==> config.mk <==
export PLATFORM = ihp-sg13g2
export DESIGN_NAME = id_ex_stage
export DESIGN_NICKNAME = d
export VERILOG_FILES = /design/src/rtl/mips_pkg.sv /design/src/rtl/fwd_mux.sv /design/src/rtl/id_ex_stage.sv
export SDC_FILE = /design/constraint.sdc
export NUM_CORES = 1
export LEC_CHECK = 0
export CAP_MARGIN = 20
export CORE_MARGIN = 24
export CORE_UTILIZATION = 30
export CTS_CLUSTER_DIAMETER = 60
export CTS_CLUSTER_SIZE = 8
export DETAILED_ROUTE_END_ITERATION = 8
export DONT_BUFFER_PORTS = 1
export HOLD_SLACK_MARGIN = 0.08
export PLACE_DENSITY_LB_ADDON = 0.05
export SYNTH_ARGS = -nofsm -noshare
export SYNTH_HDL_FRONTEND = slang
export SYNTH_HIERARCHICAL = 1
export SYNTH_SLANG_ARGS = --single-unit
==> constraint.sdc <==
create_clock -name clk -period 2.2 [get_ports clk]
set_input_delay 0.44 -clock clk [delete_from_list [all_inputs] [get_ports clk]]
set_output_delay 0.44 -clock clk [all_outputs]
set_load 0.02 [all_outputs]
==> src/rtl/mips_pkg.sv <==
// Shared MIPS datapath constants: ALU operation encodings and default widths.
// No logic; constants only.
// No flow control.
package mips_pkg;

    localparam int DEF_DATA_W = 32;
    localparam int DEF_REG_W  = 5;

    localparam logic [3:0] ALU_AND = 4'b0000;
    localparam logic [3:0] ALU_OR  = 4'b0001;
    localparam logic [3:0] ALU_ADD = 4'b0010;
    localparam logic [3:0] ALU_SUB = 4'b0110;
    localparam logic [3:0] ALU_SLT = 4'b0111;
    localparam logic [3:0] ALU_LUI = 4'b1000;
    localparam logic [3:0] ALU_SLL = 4'b1001;
    localparam logic [3:0] ALU_SRL = 4'b1010;
    localparam logic [3:0] ALU_XOR = 4'b1011;
    localparam logic [3:0] ALU_NOP = 4'b1111;

endpackage

==> src/rtl/fwd_mux.sv <==
// Per-operand forwarding select: MEM result, else WB data, else registered value.
// Latency: purely combinational.
// Backpressure: none; follows its inputs.
module fwd_mux #(
    parameter int DATA_W = 32,
    parameter int REG_W  = 5,
    parameter bit FWD_EN = 1'b1
) (
    input  logic [REG_W-1:0]  src,
    input  logic [DATA_W-1:0] regval,
    input  logic              mem_regwrite,
    input  logic [REG_W-1:0]  mem_writereg,
    input  logic [DATA_W-1:0] mem_data,
    input  logic              wb_regwrite,
    input  logic [REG_W-1:0]  wb_writereg,
    input  logic [DATA_W-1:0] wb_data,
    output logic [DATA_W-1:0] fwd
);

    logic mem_hit;
    logic wb_hit;

    // $zero is hard-wired, so a write to it never supplies a value
    assign mem_hit = mem_regwrite && (mem_writereg != '0) && (mem_writereg == src);
    assign wb_hit  = wb_regwrite  && (wb_writereg  != '0) && (wb_writereg  == src);

    // Younger producer (MEM) wins over older (WB)
    always_comb begin
        fwd = regval;
        if (FWD_EN && mem_hit) begin
            fwd = mem_data;
        end else if (FWD_EN && wb_hit) begin
            fwd = wb_data;
        end
    end

endmodule

==> src/rtl/id_ex_stage.sv <==
// ID/EX register with load-use stall, bubble insertion and EX operand forwarding.
// Latency: one cycle from ID fields to ALU inputs; a load-use costs one bubble.
// Backpressure: ExHold freezes all state; Stall holds PC and IF/ID.
module id_ex_stage import mips_pkg::*; #(
    parameter int         DATA_W  = DEF_DATA_W,
    parameter int         REG_W   = DEF_REG_W,
    parameter bit         FWD_EN  = 1'b1,
    parameter logic [3:0] NOP_CTL = ALU_NOP
) (
    input  logic              clk,
    input  logic              reset,
    input  logic              IdValid,
    input  logic [DATA_W-1:0] IdRsData,
    input  logic [DATA_W-1:0] IdRtData,
    input  logic [REG_W-1:0]  IdRs,
    input  logic [REG_W-1:0]  IdRt,
    input  logic [REG_W-1:0]  IdWriteReg,
    input  logic [DATA_W-1:0] IdImm,
    input  logic [4:0]        IdShamt,
    input  logic [3:0]        IdALUCtl,
    input  logic              IdALUSrc,
    input  logic              IdRegWrite,
    input  logic              IdMemRead,
    input  logic              IdMemWrite,
    input  logic              IdMemToReg,
    input  logic              Flush,
    input  logic              ExHold,
    input  logic              MemRegWrite,
    input  logic [REG_W-1:0]  MemWriteReg,
    input  logic [DATA_W-1:0] MemALUOut,
    input  logic              WbRegWrite,
    input  logic [REG_W-1:0]  WbWriteReg,
    input  logic [DATA_W-1:0] WbData,
    output logic              Stall,
    output logic [3:0]        ALUCtl,
    output logic [DATA_W-1:0] A,
    output logic [DATA_W-1:0] B,
    output logic [4:0]        Shamt,
    output logic [DATA_W-1:0] ExStoreData,
    output logic              ExValid,
    output logic              ExRegWrite,
    output logic              ExMemRead,
    output logic              ExMemWrite,
    output logic              ExMemToReg,
    output logic [REG_W-1:0]  ExWriteReg
);

    logic [REG_W-1:0]  ex_rs;
    logic [REG_W-1:0]  ex_rt;
    logic [DATA_W-1:0] ex_rs_data;
    logic [DATA_W-1:0] ex_rt_data;
    logic [DATA_W-1:0] ex_imm;
    logic              ex_alusrc;
    logic [DATA_W-1:0] fwd_rs;
    logic [DATA_W-1:0] fwd_rt;
    logic              load_use;
    logic              bubble;
    logic              wb_byp_rs;
    logic              wb_byp_rt;

    // Load in EX whose destination feeds the ID instruction; rt is compared even for I-type
    assign load_use = ExValid && ExMemRead && (ExWriteReg != '0) &&
                      ((ExWriteReg == IdRs) || (ExWriteReg == IdRt));
    assign Stall    = !reset && IdValid && !Flush && load_use;
    assign bubble   = Flush || Stall || !IdValid;

    // Register file is not write-before-read, so WB is bypassed into the captured operands
    assign wb_byp_rs = WbRegWrite && (WbWriteReg != '0) && (WbWriteReg == IdRs);
    assign wb_byp_rt = WbRegWrite && (WbWriteReg != '0) && (WbWriteReg == IdRt);

    // Control path: cleared on reset or bubble so nothing downstream commits
    always_ff @(posedge clk) begin
        if (reset) begin
            ExValid    <= 1'b0;
            ExRegWrite <= 1'b0;
            ExMemRead  <= 1'b0;
            ExMemWrite <= 1'b0;
            ExMemToReg <= 1'b0;
            ALUCtl     <= NOP_CTL;
        end else if (!ExHold) begin
            ExValid    <= !bubble;
            ExRegWrite <= !bubble && IdRegWrite;
            ExMemRead  <= !bubble && IdMemRead;
            ExMemWrite <= !bubble && IdMemWrite;
            ExMemToReg <= !bubble && IdMemToReg;
            ALUCtl     <= bubble ? NOP_CTL : IdALUCtl;
        end
    end

    // Data path: only loaded for real instructions; contents during a bubble are don't-care
    always_ff @(posedge clk) begin
        if (reset) begin
            ExWriteReg <= '0;
            ex_rs      <= '0;
            ex_rt      <= '0;
            ex_rs_data <= '0;
            ex_rt_data <= '0;
            ex_imm     <= '0;
            Shamt      <= '0;
            ex_alusrc  <= 1'b0;
        end else if (!ExHold && !bubble) begin
            ExWriteReg <= IdWriteReg;
            ex_rs      <= IdRs;
            ex_rt      <= IdRt;
            ex_rs_data <= wb_byp_rs ? WbData : IdRsData;
            ex_rt_data <= wb_byp_rt ? WbData : IdRtData;
            ex_imm     <= IdImm;
            Shamt      <= IdShamt;
            ex_alusrc  <= IdALUSrc;
        end
    end

    fwd_mux #(.DATA_W(DATA_W), .REG_W(REG_W), .FWD_EN(FWD_EN)) u_fwd_rs (
        .src          (ex_rs),
        .regval       (ex_rs_data),
        .mem_regwrite (MemRegWrite),
        .mem_writereg (MemWriteReg),
        .mem_data     (MemALUOut),
        .wb_regwrite  (WbRegWrite),
        .wb_writereg  (WbWriteReg),
        .wb_data      (WbData),
        .fwd          (fwd_rs)
    );

    fwd_mux #(.DATA_W(DATA_W), .REG_W(REG_W), .FWD_EN(FWD_EN)) u_fwd_rt (
        .src          (ex_rt),
        .regval       (ex_rt_data),
        .mem_regwrite (MemRegWrite),
        .mem_writereg (MemWriteReg),
        .mem_data     (MemALUOut),
        .wb_regwrite  (WbRegWrite),
        .wb_writereg  (WbWriteReg),
        .wb_data      (WbData),
        .fwd          (fwd_rt)
    );

    assign A           = fwd_rs;
    assign B           = ex_alusrc ? ex_imm : fwd_rt;
    assign ExStoreData = fwd_rt;

endmodule

==> impl_metrics.toml, run 1 <==
[run_status]
violations = "fanout limit"
status = "finished, violations left"

[cts]
clk_pin_slew_worst_paths_ps = 30
numCtsBuffers = 49
cts-root-buf = "buf_8"
cts_max_level = 5
cts_hold_buf = 0
clkSinkCount = 126
clk_path_buf_depth = 3
cts_tree = "done"
clock_latency_ps = 370

[setup_path]
cp-end-kind = "primary output"
crit_slowest_cell = "dfrbpq_2"
slowest_delay_ps = 200
crit_type = "register to primary output"
path_cells = "buf_2 > xnor2_1 > nand3_1 > nor3_2 > buf_8 > buf_8 > buf_2 > buf_2 > mux2_1 > mux2_2"
worstPathArrival_ps = 1700
critPathRequiredTime_ps = 1760
worst-path-max-fanout = 6
worst-path-buf-inv = 5
cp-start-kind = "register"
path_delay_family = "buffers and inverters"
crit_top_cell = "buf_2"

[logic_synthesis]
synth_area_mm2 = 0.01575
yosysMostFrequentCell = "mux2_1"
ys_top_cells_by_count = "273 x mux2_1, 126 x dfrbpq_1, 117 x nor2b_1, 69 x nor3_1, 68 x nor2_1"
synthDominantCellAreaShare_pct = 39.20
synth_cells = 819
syn_area_per_cell_um2 = 19.23
ys_seq_area_share_pct = 39.20
ys.flop_type = "dfrbpq_1"
synth.area.top_cells = "dfrbpq_1 39%, mux2_1 31%, nor2b_1 6.7%"
ys_seq_elements = 126
ys_warn_count = 5
yosysTopAreaCell = "dfrbpq_1"
yosysUniqueCellTypes = 29

[timing]
finalSetupViolCount = 0
grt_setup_unrepaired = "true"
fmax_ghz = 0.4681
min_period_over_period_pct = 97.10
setup_slack_ps = 63.80
finalHoldViolCount = 0
slew_headroom_pct = 84.02
worst_slew_pin_slew_ps = 400.7
report.final.slew_viol_count = 0
worst_clock_skew_ps = 5.552
drv_fanout = 1
period_needed_ps = 2136

[drt]
wirelength_um = 44250
vias_per_cell = 5.865
route.top_layer_used = "Metal4"
routedWlPerCell_um = 41.44
wl_metal4_um = 395
firstDrtPassIters = 4
via_count = 6264
drt-metal2-wl_um = 21540
drt_iter0_markers = 279
drtAntennaViolNets = 0
wl_metal3_um = 22320
drc = 0

[final_layout]
antenna_cells = 0
area_delta_synth_final_pct = 18.05
final_util_pct = 36.40
seqCellArea_mm2 = 0.006182
num-fill-cells = 3247
nNetsFinal = 1274
drive_gt1_share_pct = 15.64
multi_input_area_mm2 = 0.008479

[power]
power.total_mw = 6.925
switching_share_pct = 18.17
p_clk_share_pct = 44.9
powerDensity_mw_per_mm2 = 372.6
internal-power_mw = 5.664
power_frac_comb_pct = 8.1
power.switching_mw = 1.258
pwr-share-seq_pct = 47.0
ir_drop_v = 0.005232
p_leak_nw = 2145

[placed_design]
post-place-ws_ps = 83.60
hpwl_um = 35220
gp_congestion = 0.5823
io_buffers = 0

[grt]
antenna_found_initial = 0
overflow = 0
grt.total_usage_pct = 7.466
grt_max_degree = 132
grt_pass1_vias = 6949
grt_pass1_wl_um = 61470

[floorplan]
fp.dieW_um = 277.1
die_area_mm2 = 0.07678
row_count = 59
design.core.area_mm2 = 0.05106
nWellTaps = 0
die_h_um = 277.1
ioPinCount = 322
initial_core_util_pct = 30.84

[run]
cap_violations = 0

[worst_hold_path]
hold_path.class = "primary input to register"
-- per-stage QoR --
| stage | hold slack (ps) | instance area, um^2 | setup TNS [ps] | instances |
|---|---|---|---|---|
| 6_report | 142.2 | 18590 | 0 | 1068 |
| 5_1_grt | 135.5 | 18590 | -1291 | 1068 |
| 4_1_cts | 144.7 | 18280 | -9.871 | 1057 |
| 3_5_place_dp | 297.0 | 16490 | 0 | 994 |
| 3_3_place_gp | 293.2 | 16490 | 0 | 994 |
| 2_1_floorplan | 282.6 | 16650 | 0 | 944 |
-- layer usage --
| metal | GRT usage, % | vias to the layer above |
|---|---|---|
| Metal3 | 13.62 | 48 |
| Metal2 | 16.46 | 2920 |
| Metal5 | 0 | - |
| Metal1 | - | 3296 |
| Metal4 | 0 | 0 |
-- power groups by stage --
stage / registers (mW) / clock network [mW] / logic (mW)
2_1_floorplan: 3.26 / 0 / 0.487
3_3_place_gp: 3.28 / 0 / 0.536
3_5_place_dp: 3.28 / 0 / 0.538
4_1_cts: 3.26 / 3.18 / 0.552
5_1_grt: 3.26 / 3.29 / 0.615
6_report: 3.26 / 3.11 / 0.561
-- timing repair --
item                       CTS  global route
setup endpoints to repair   92            91
resized for setup           38            54
pin swaps                    7             5
setup buffers               12            11
-- path summary, 6_finish.rpt --
kind / endpoint / slack, ps / from / cells past startpoint
hold / removal: Shamt[1]$_SDFFE_PP0P_ / 140 / reset / 1
setup reg to reg: ex_imm[8]$_SDFFE_PP0P_ / 500 / ExWriteReg[4]$_SDFFE_PP0P_ / 9
setup / recovery: B[23] / 60 / ex_rt[1]$_SDFFE_PP0P_ / 10
hold reg to reg: ex_rs_data[29]$_SDFFE_PP0P_ / 300 / ex_rs_data[29]$_SDFFE_PP0P_ / 2
-- cell families after synthesis --
kind of cell | count (synthesis) | synth area share, %
AO/OA/AOI/OAI | 17 | 0.9908
multiplexers | 277 | 31.97
XOR/XNOR | 36 | 3.319
AND/OR/NAND/NOR | 297 | 16.95
other | 1 | 0.04609
buffers and inverters | 65 | 7.525
flip-flops | 126 | 39.20
-- area by class of cell --
type | count | area share, %
timing repair buffer | 136 | 7.995
tie | 126 | 4.920
clock inverter | 2 | 0.05857
multi-input combinational | 627 | 45.62
clock buffer | 49 | 8.093
inverter | 2 | 0.05857
sequential | 126 | 33.26
-- cells in the final DEF (no fill, tap or decap), drive strengths merged --
master / Yosys / layout
and4: 2 / 2
o21ai: 12 / 12
mux2: 277 / 277
nor2b: 117 / 117
xor2: 22 / 22
or4: 1 / 1
nand3: 2 / 2
nor3: 75 / 75
xnor2: 14 / 14
nand2: 6 / 6
dfrbpq: 126 / 126
a21oi: 4 / 4
nor4: 5 / 5
tiehi: 1 / 126
buf: 63 / 185
or2: 2 / 2
nand3b: 4 / 4
nand4: 2 / 2
inv: 2 / 4
nand2b: 13 / 13
nor2: 68 / 68
a22oi: 1 / 1
-- flip-flops by register name, summed over array words and instances (netlist names) --
register / count
ALUCtl: 4
ExMemRead: 1
ExMemToReg: 1
ExMemWrite: 1
ExRegWrite: 1
ExValid: 1
ExWriteReg: 5
Shamt: 5
ex_alusrc: 1
ex_imm: 32
ex_rs: 5
ex_rs_data: 32
ex_rt: 5
ex_rt_data: 32
No activity file was read; power rests on OpenSTA's default activity.
==> inputs of run 2 (changes only) <==
--- a/config.mk
+++ b/config.mk
@@ -13,6 +13,7 @@
 export DETAILED_ROUTE_END_ITERATION = 8
 export DONT_BUFFER_PORTS = 1
 export HOLD_SLACK_MARGIN = 0.08
+export MAX_ROUTING_LAYER = Metal4
 export PLACE_DENSITY_LB_ADDON = 0.05
 export SYNTH_ARGS = -nofsm -noshare
 export SYNTH_HDL_FRONTEND = slang
==> run 2 against run 1 <==
  * Clock power about the same
  * Sequential share of layout area hardly changed
  * Register-to-register slack hardly changed
  * Critical endpoint unchanged
  * Sequential power about the same
  * Cell area about the same
  * Critical path type unchanged
  * Combinational power is essentially flat
  * Wire length grew 0.14%
  * The run still ends with fanout limit unresolved
  * Total power barely moved
==> impl_metrics.toml, run 2 (synthesis results as in run 1) <==
[placed_design]
post-place-ws_ps = 83.60
gp_congestion = 0.7302
io_buffers = 0
hpwl_um = 35220
placed_area_mm2 = 0.01649

[floorplan]
row_count = 59
nWellTaps = 0
fp.dieW_um = 277.1
design.core.area_mm2 = 0.05106
die_area_mm2 = 0.07678
die_h_um = 277.1
ioPinCount = 322
initial_core_util_pct = 30.84

[drt]
drt-metal2-wl_um = 21470
route.top_layer_used = "Metal4"
routedWlPerCell_um = 41.50
drc = 0
firstDrtPassIters = 4
via_count = 6260
wl_metal3_um = 22460
wirelength_um = 44320
vias_per_cell = 5.861
drt_iter0_markers = 263
wl_metal4_um = 391
drtAntennaViolNets = 0

[setup_path]
worst-path-max-fanout = 6
reg2reg_slack_ps = 500
critPathRequiredTime_ps = 1760
worstPathArrival_ps = 1700
crit_end = "B[23]"
r2r_end = "ex_imm[9]$_SDFFE_PP0P_"
reg2regPathDepth = 9
crit_type = "register to primary output"
cp-end-kind = "primary output"
cp-start-kind = "register"
r2r-start = "ExWriteReg[4]$_SDFFE_PP0P_"
startpoint = "ex_rt[1]$_SDFFE_PP0P_"

[timing]
slew_headroom_pct = 82.76
worst_clock_skew_ps = 4.588
drv_fanout = 1
finalHoldViolCount = 0
fmax_ghz = 0.4673
period_needed_ps = 2140
worst_slew_pin_slew_ps = 432.3
report.final.slew_viol_count = 0
setup_tns_ps = 0
grt_setup_unrepaired = "true"
min_period_over_period_pct = 97.26
finalSetupViolCount = 0
setup_slack_ps = 60.21
whs_ps = 141.3

[power]
pwr-share-seq_pct = 47.0
power.switching_mw = 1.257
p_clk_share_pct = 44.9
power.total_mw = 6.924
power_frac_comb_pct = 8.1
ir_drop_v = 0.005211
powerDensity_mw_per_mm2 = 372.4
p_leak_nw = 2145
internal-power_mw = 5.665
switching_share_pct = 18.15

[cts]
cts_max_level = 5
clkSinkCount = 126
clk_pin_slew_worst_paths_ps = 30
numCtsBuffers = 49
clk_path_buf_depth = 3
cts_hold_buf = 0
clock_latency_ps = 370
cts-root-buf = "buf_8"
cts_tree = "done"

[worst_hold_path]
hold_path.class = "primary input to register"
hold_path_startpoint = "reset"

[grt]
grt_pass1_wl_um = 61700
antenna_found_initial = 0
overflow = 0
grt.total_usage_pct = 10.33
grt_max_degree = 132
grt_pass1_vias = 6994

[final_layout]
drive_gt1_share_pct = 15.92
num-fill-cells = 3246
top_regs = "ex_imm: 32 flops, ex_rs_data: 32 flops, ex_rt_data: 32 flops"
most-common-layout-cells = "229 x mux2_1, 126 x tiehi, 121 x dfrbpq_1"
area_delta_synth_final_pct = 18.08
final_area_mm2 = 0.01859
nNetsFinal = 1274
mostFrequentLayoutCell = "mux2_1"
antenna_cells = 0

[run_status]
status = "finished, violations left"
violations = "fanout limit"

[run]
cap_violations = 0
==> run 2: changes by cell type in the layout (fill, tap and decap cells not counted) <==
cell,change
buf_1,-1
mux2_1,-2
buf_2,+1
mux2_2,+2
==> run 2: through the flow <==
stage,util (%),std cells
floorplan,-,944
global placement,32.29,994
detailed placement,32.29,994
CTS,35.81,1057
global route,36.41,1068
finish,36.41,1068
==> run 2: how the worst min path moves through the flow <==
stage	endpoint	slack [ps]	cells past startpoint
3_3_place_gp	ex_rs_data[24]$_SDFFE_PP0P_	290	2
2_1_floorplan	ex_rs_data[0]$_SDFFE_PP0P_	280	2
6_report	Shamt[1]$_SDFFE_PP0P_	140	1
3_5_place_dp	ex_rs_data[29]$_SDFFE_PP0P_	300	2
4_1_cts	ExWriteReg[1]$_SDFFE_PP0P_	140	1
5_1_grt	ExWriteReg[1]$_SDFFE_PP0P_	130	1
==> run 2: critical path, stage by stage, from the launching register on <==
cell and delay [ps]:
dfrbpq_2 200, buf_2 100, xnor2_1 90, nand3_1 110, nor3_2 130, buf_8 110, buf_8 80, buf_2 90
buf_2 80, mux2_1 170, mux2_2 180
==> run 2: layout make-up <==
cell class	count	area, um^2	area share (%)
multi-input combinational	627	8482	45.62
sequential	126	6182	33.25
clock inverter	2	10.89	0.05855
inverter	2	10.89	0.05855
clock buffer	49	1504	8.090
timing repair buffer	136	1488	8.002
tie	126	914.5	4.919
==> run 2: metal layers <==
layer,up-vias,global-route usage [%]
Metal1,3298,-
Metal2,2906,16.45
Metal3,56,13.65
Metal4,0,0
Metal5,-,-
==> run 2: repair_timing <==
action	CTS	global route
setup buffers	12	11
endpoints found under the setup margin	92	92
gates resized for setup	38	57
pin swaps	7	5
==> run 2: power by group through the flow <==
stage,combinational (mW),sequential [mW],clock [mW]
after floorplan,0.487,3.26,0
after global placement,0.536,3.28,0
after detailed placement,0.538,3.28,0
after CTS,0.552,3.26,3.18
after global routing,0.616,3.26,3.29
final,0.563,3.26,3.11
==> inputs of run 3 (changes only) <==
--- a/config.mk
+++ b/config.mk
@@ -7,14 +7,16 @@
 export LEC_CHECK = 0
 export CAP_MARGIN = 20
 export CORE_MARGIN = 24
-export CORE_UTILIZATION = 30
+export CORE_UTILIZATION = 55
 export CTS_CLUSTER_DIAMETER = 60
 export CTS_CLUSTER_SIZE = 8
 export DETAILED_ROUTE_END_ITERATION = 8
 export DONT_BUFFER_PORTS = 1
+export GPL_TIMING_DRIVEN = 0
 export HOLD_SLACK_MARGIN = 0.08
 export MAX_ROUTING_LAYER = Metal4
 export PLACE_DENSITY_LB_ADDON = 0.05
+export SLEW_MARGIN = 20
 export SYNTH_ARGS = -nofsm -noshare
 export SYNTH_HDL_FRONTEND = slang
 export SYNTH_HIERARCHICAL = 1
==> run 3 against run 2 <==
  * The run ends with fanout limit, setup timing unresolved
  * Count of clock-buffer cells in the layout unchanged
  * Sequential share of layout area down 0.79 points
  * Die area shrank 39%
  * Highest routed layer unchanged
==> impl_metrics.toml, run 3 (synthesis results as in run 1) <==
[final_layout]
mostFrequentLayoutCell = "mux2_1"
area_delta_synth_final_pct = 21.08
final_area_mm2 = 0.01906
num-fill-cells = 1317
antenna_cells = 0
drive_gt1_share_pct = 19.32
nNetsFinal = 1272
most-common-layout-cells = "200 x mux2_1, 126 x tiehi, 118 x dfrbpq_1"
final_cell_count_no_fill = 1066
top_regs = "ex_imm: 32 flops, ex_rs_data: 32 flops, ex_rt_data: 32 flops"
final_util_pct = 67.84

[drt]
drtAntennaViolNets = 0
drt_iter0_markers = 351
drc = 0
drt-metal2-wl_um = 22480
wl_metal3_um = 20010
firstDrtPassIters = 4
wirelength_um = 43580
wl_metal4_um = 1092
via_count = 6608
routedWlPerCell_um = 40.88
vias_per_cell = 6.199

[grt]
grt.total_usage_pct = 16.69
antenna_found_initial = 0
grt_pass1_wl_um = 61500
grt_pass1_vias = 7018
grt_max_degree = 17
overflow = 0

[setup_path]
crit_slowest_cell = "dfrbpq_2"
cp-start-kind = "register"
cp-end-kind = "primary output"
crit_cells = 9
path_cells = "xor2_1 > nor3_2 > and4_1 > buf_8 > buf_16 > buf_16 > mux2_1 > mux2_2 > mux2_2"
worst-path-buf-inv = 3
path_delay_family = "multiplexers"
r2r_end = "ex_rs_data[10]$_SDFFE_PP0P_"
startpoint = "ex_rt[1]$_SDFFE_PP0P_"
reg2reg_slack_ps = 170
crit_end = "B[5]"
reg2regPathDepth = 12
r2r-start = "ExWriteReg[3]$_SDFFE_PP0P_"
crit_type = "register to primary output"
slowest_delay_ps = 200
worstPathArrival_ps = 1770
worst-path-max-fanout = 8
critPathRequiredTime_ps = 1760

[cts]
cts_tree = "done"
clk_pin_slew_worst_paths_ps = 20
cts_max_level = 5
cts_hold_buf = 0
cts-root-buf = "buf_8"
clock_latency_ps = 370
numCtsBuffers = 49
clk_path_buf_depth = 3
clkSinkCount = 126

[floorplan]
initial_core_util_pct = 56.03
die_h_um = 217.2
ioPinCount = 322
design.core.area_mm2 = 0.02810
row_count = 44
nWellTaps = 0
fp.dieW_um = 217.2
die_area_mm2 = 0.04717

[timing]
fmax_ghz = 0.4519
grt_setup_unrepaired = "true"
finalHoldViolCount = 0
slew_headroom_pct = 87.55
min_period_over_period_pct = 100.6
period_needed_ps = 2213
setup_slack_ps = -12.74
drv_fanout = 1
setup_tns_ps = -13.78
finalSetupViolCount = 2
whs_ps = 189.1
report.final.slew_viol_count = 0
worst_clock_skew_ps = 6.947
worst_slew_pin_slew_ps = 312.3

[run_status]
status = "finished, violations left"
violations = "fanout limit, setup timing"

[placed_design]
placed_area_mm2 = 0.01706
hpwl_um = 36710
post-place-ws_ps = -497.0
io_buffers = 0
dp_cells = 1000
gp_congestion = 0.7910

[power]
powerDensity_mw_per_mm2 = 362.7
ir_drop_v = 0.007924
p_leak_nw = 718.1
power.total_mw = 6.914

[run]
cap_violations = 0

[worst_hold_path]
hold_path.class = "primary input to register"
run 3: cell count changes in the layout (fill, tap and decap cells not counted), sizes merged:
cell / delta
buf: -2
run 3: cell type report:
cell class	instances	area, um^2	share of cell area, %
clock inverter	2	10.89	0.05710
inverter	2	10.89	0.05710
timing repair buffer	71	742.1	3.893
tie	126	914.5	4.797
sequential	126	6187	32.45
clock buffer	49	1504	7.890
multi-input combinational	627	8520	44.69
buffer	63	1174	6.158
run 3: power by group:
group	internal (mW)	total [mW]	switching, mW
combinational	0.320	0.632	0.311
clock	2.15	3.03	0.870
sequential	3.21	3.26	0.0442
run 3: metal layers:
layer	vias up	part of all wire, %	global-route usage (%)
Metal1	3307	-	-
Metal2	3141	52	29.41
Metal3	160	46	19.61
Metal4	0	2.5	0.2218
Metal5	-	0	-
run 3: how the worst min path moves through the flow:
stage | start | slack (ps) | end | depth (start not counted)
6_report | IdMemToReg | 190 | ExMemToReg$_SDFFE_PP0N_ | 2
4_1_cts | IdRegWrite | 170 | ExRegWrite$_SDFFE_PP0N_ | 2
3_3_place_gp | ex_rs_data[10]$_SDFFE_PP0P_ | 290 | ex_rs_data[10]$_SDFFE_PP0P_ | 2
5_1_grt | IdRegWrite | 160 | ExRegWrite$_SDFFE_PP0N_ | 2
3_5_place_dp | ex_rt_data[22]$_SDFFE_PP0P_ | 300 | ex_rt_data[22]$_SDFFE_PP0P_ | 2
2_1_floorplan | ex_rs_data[0]$_SDFFE_PP0P_ | 280 | ex_rs_data[0]$_SDFFE_PP0P_ | 2
run 3: what timing repair did:
| action | CTS | global route |
|---|---|---|
| pin swaps | 6 | 2 |
| resized for setup | 83 | 33 |
| setup endpoints to repair | 133 | 100 |
| setup buffers | 10 | 4 |
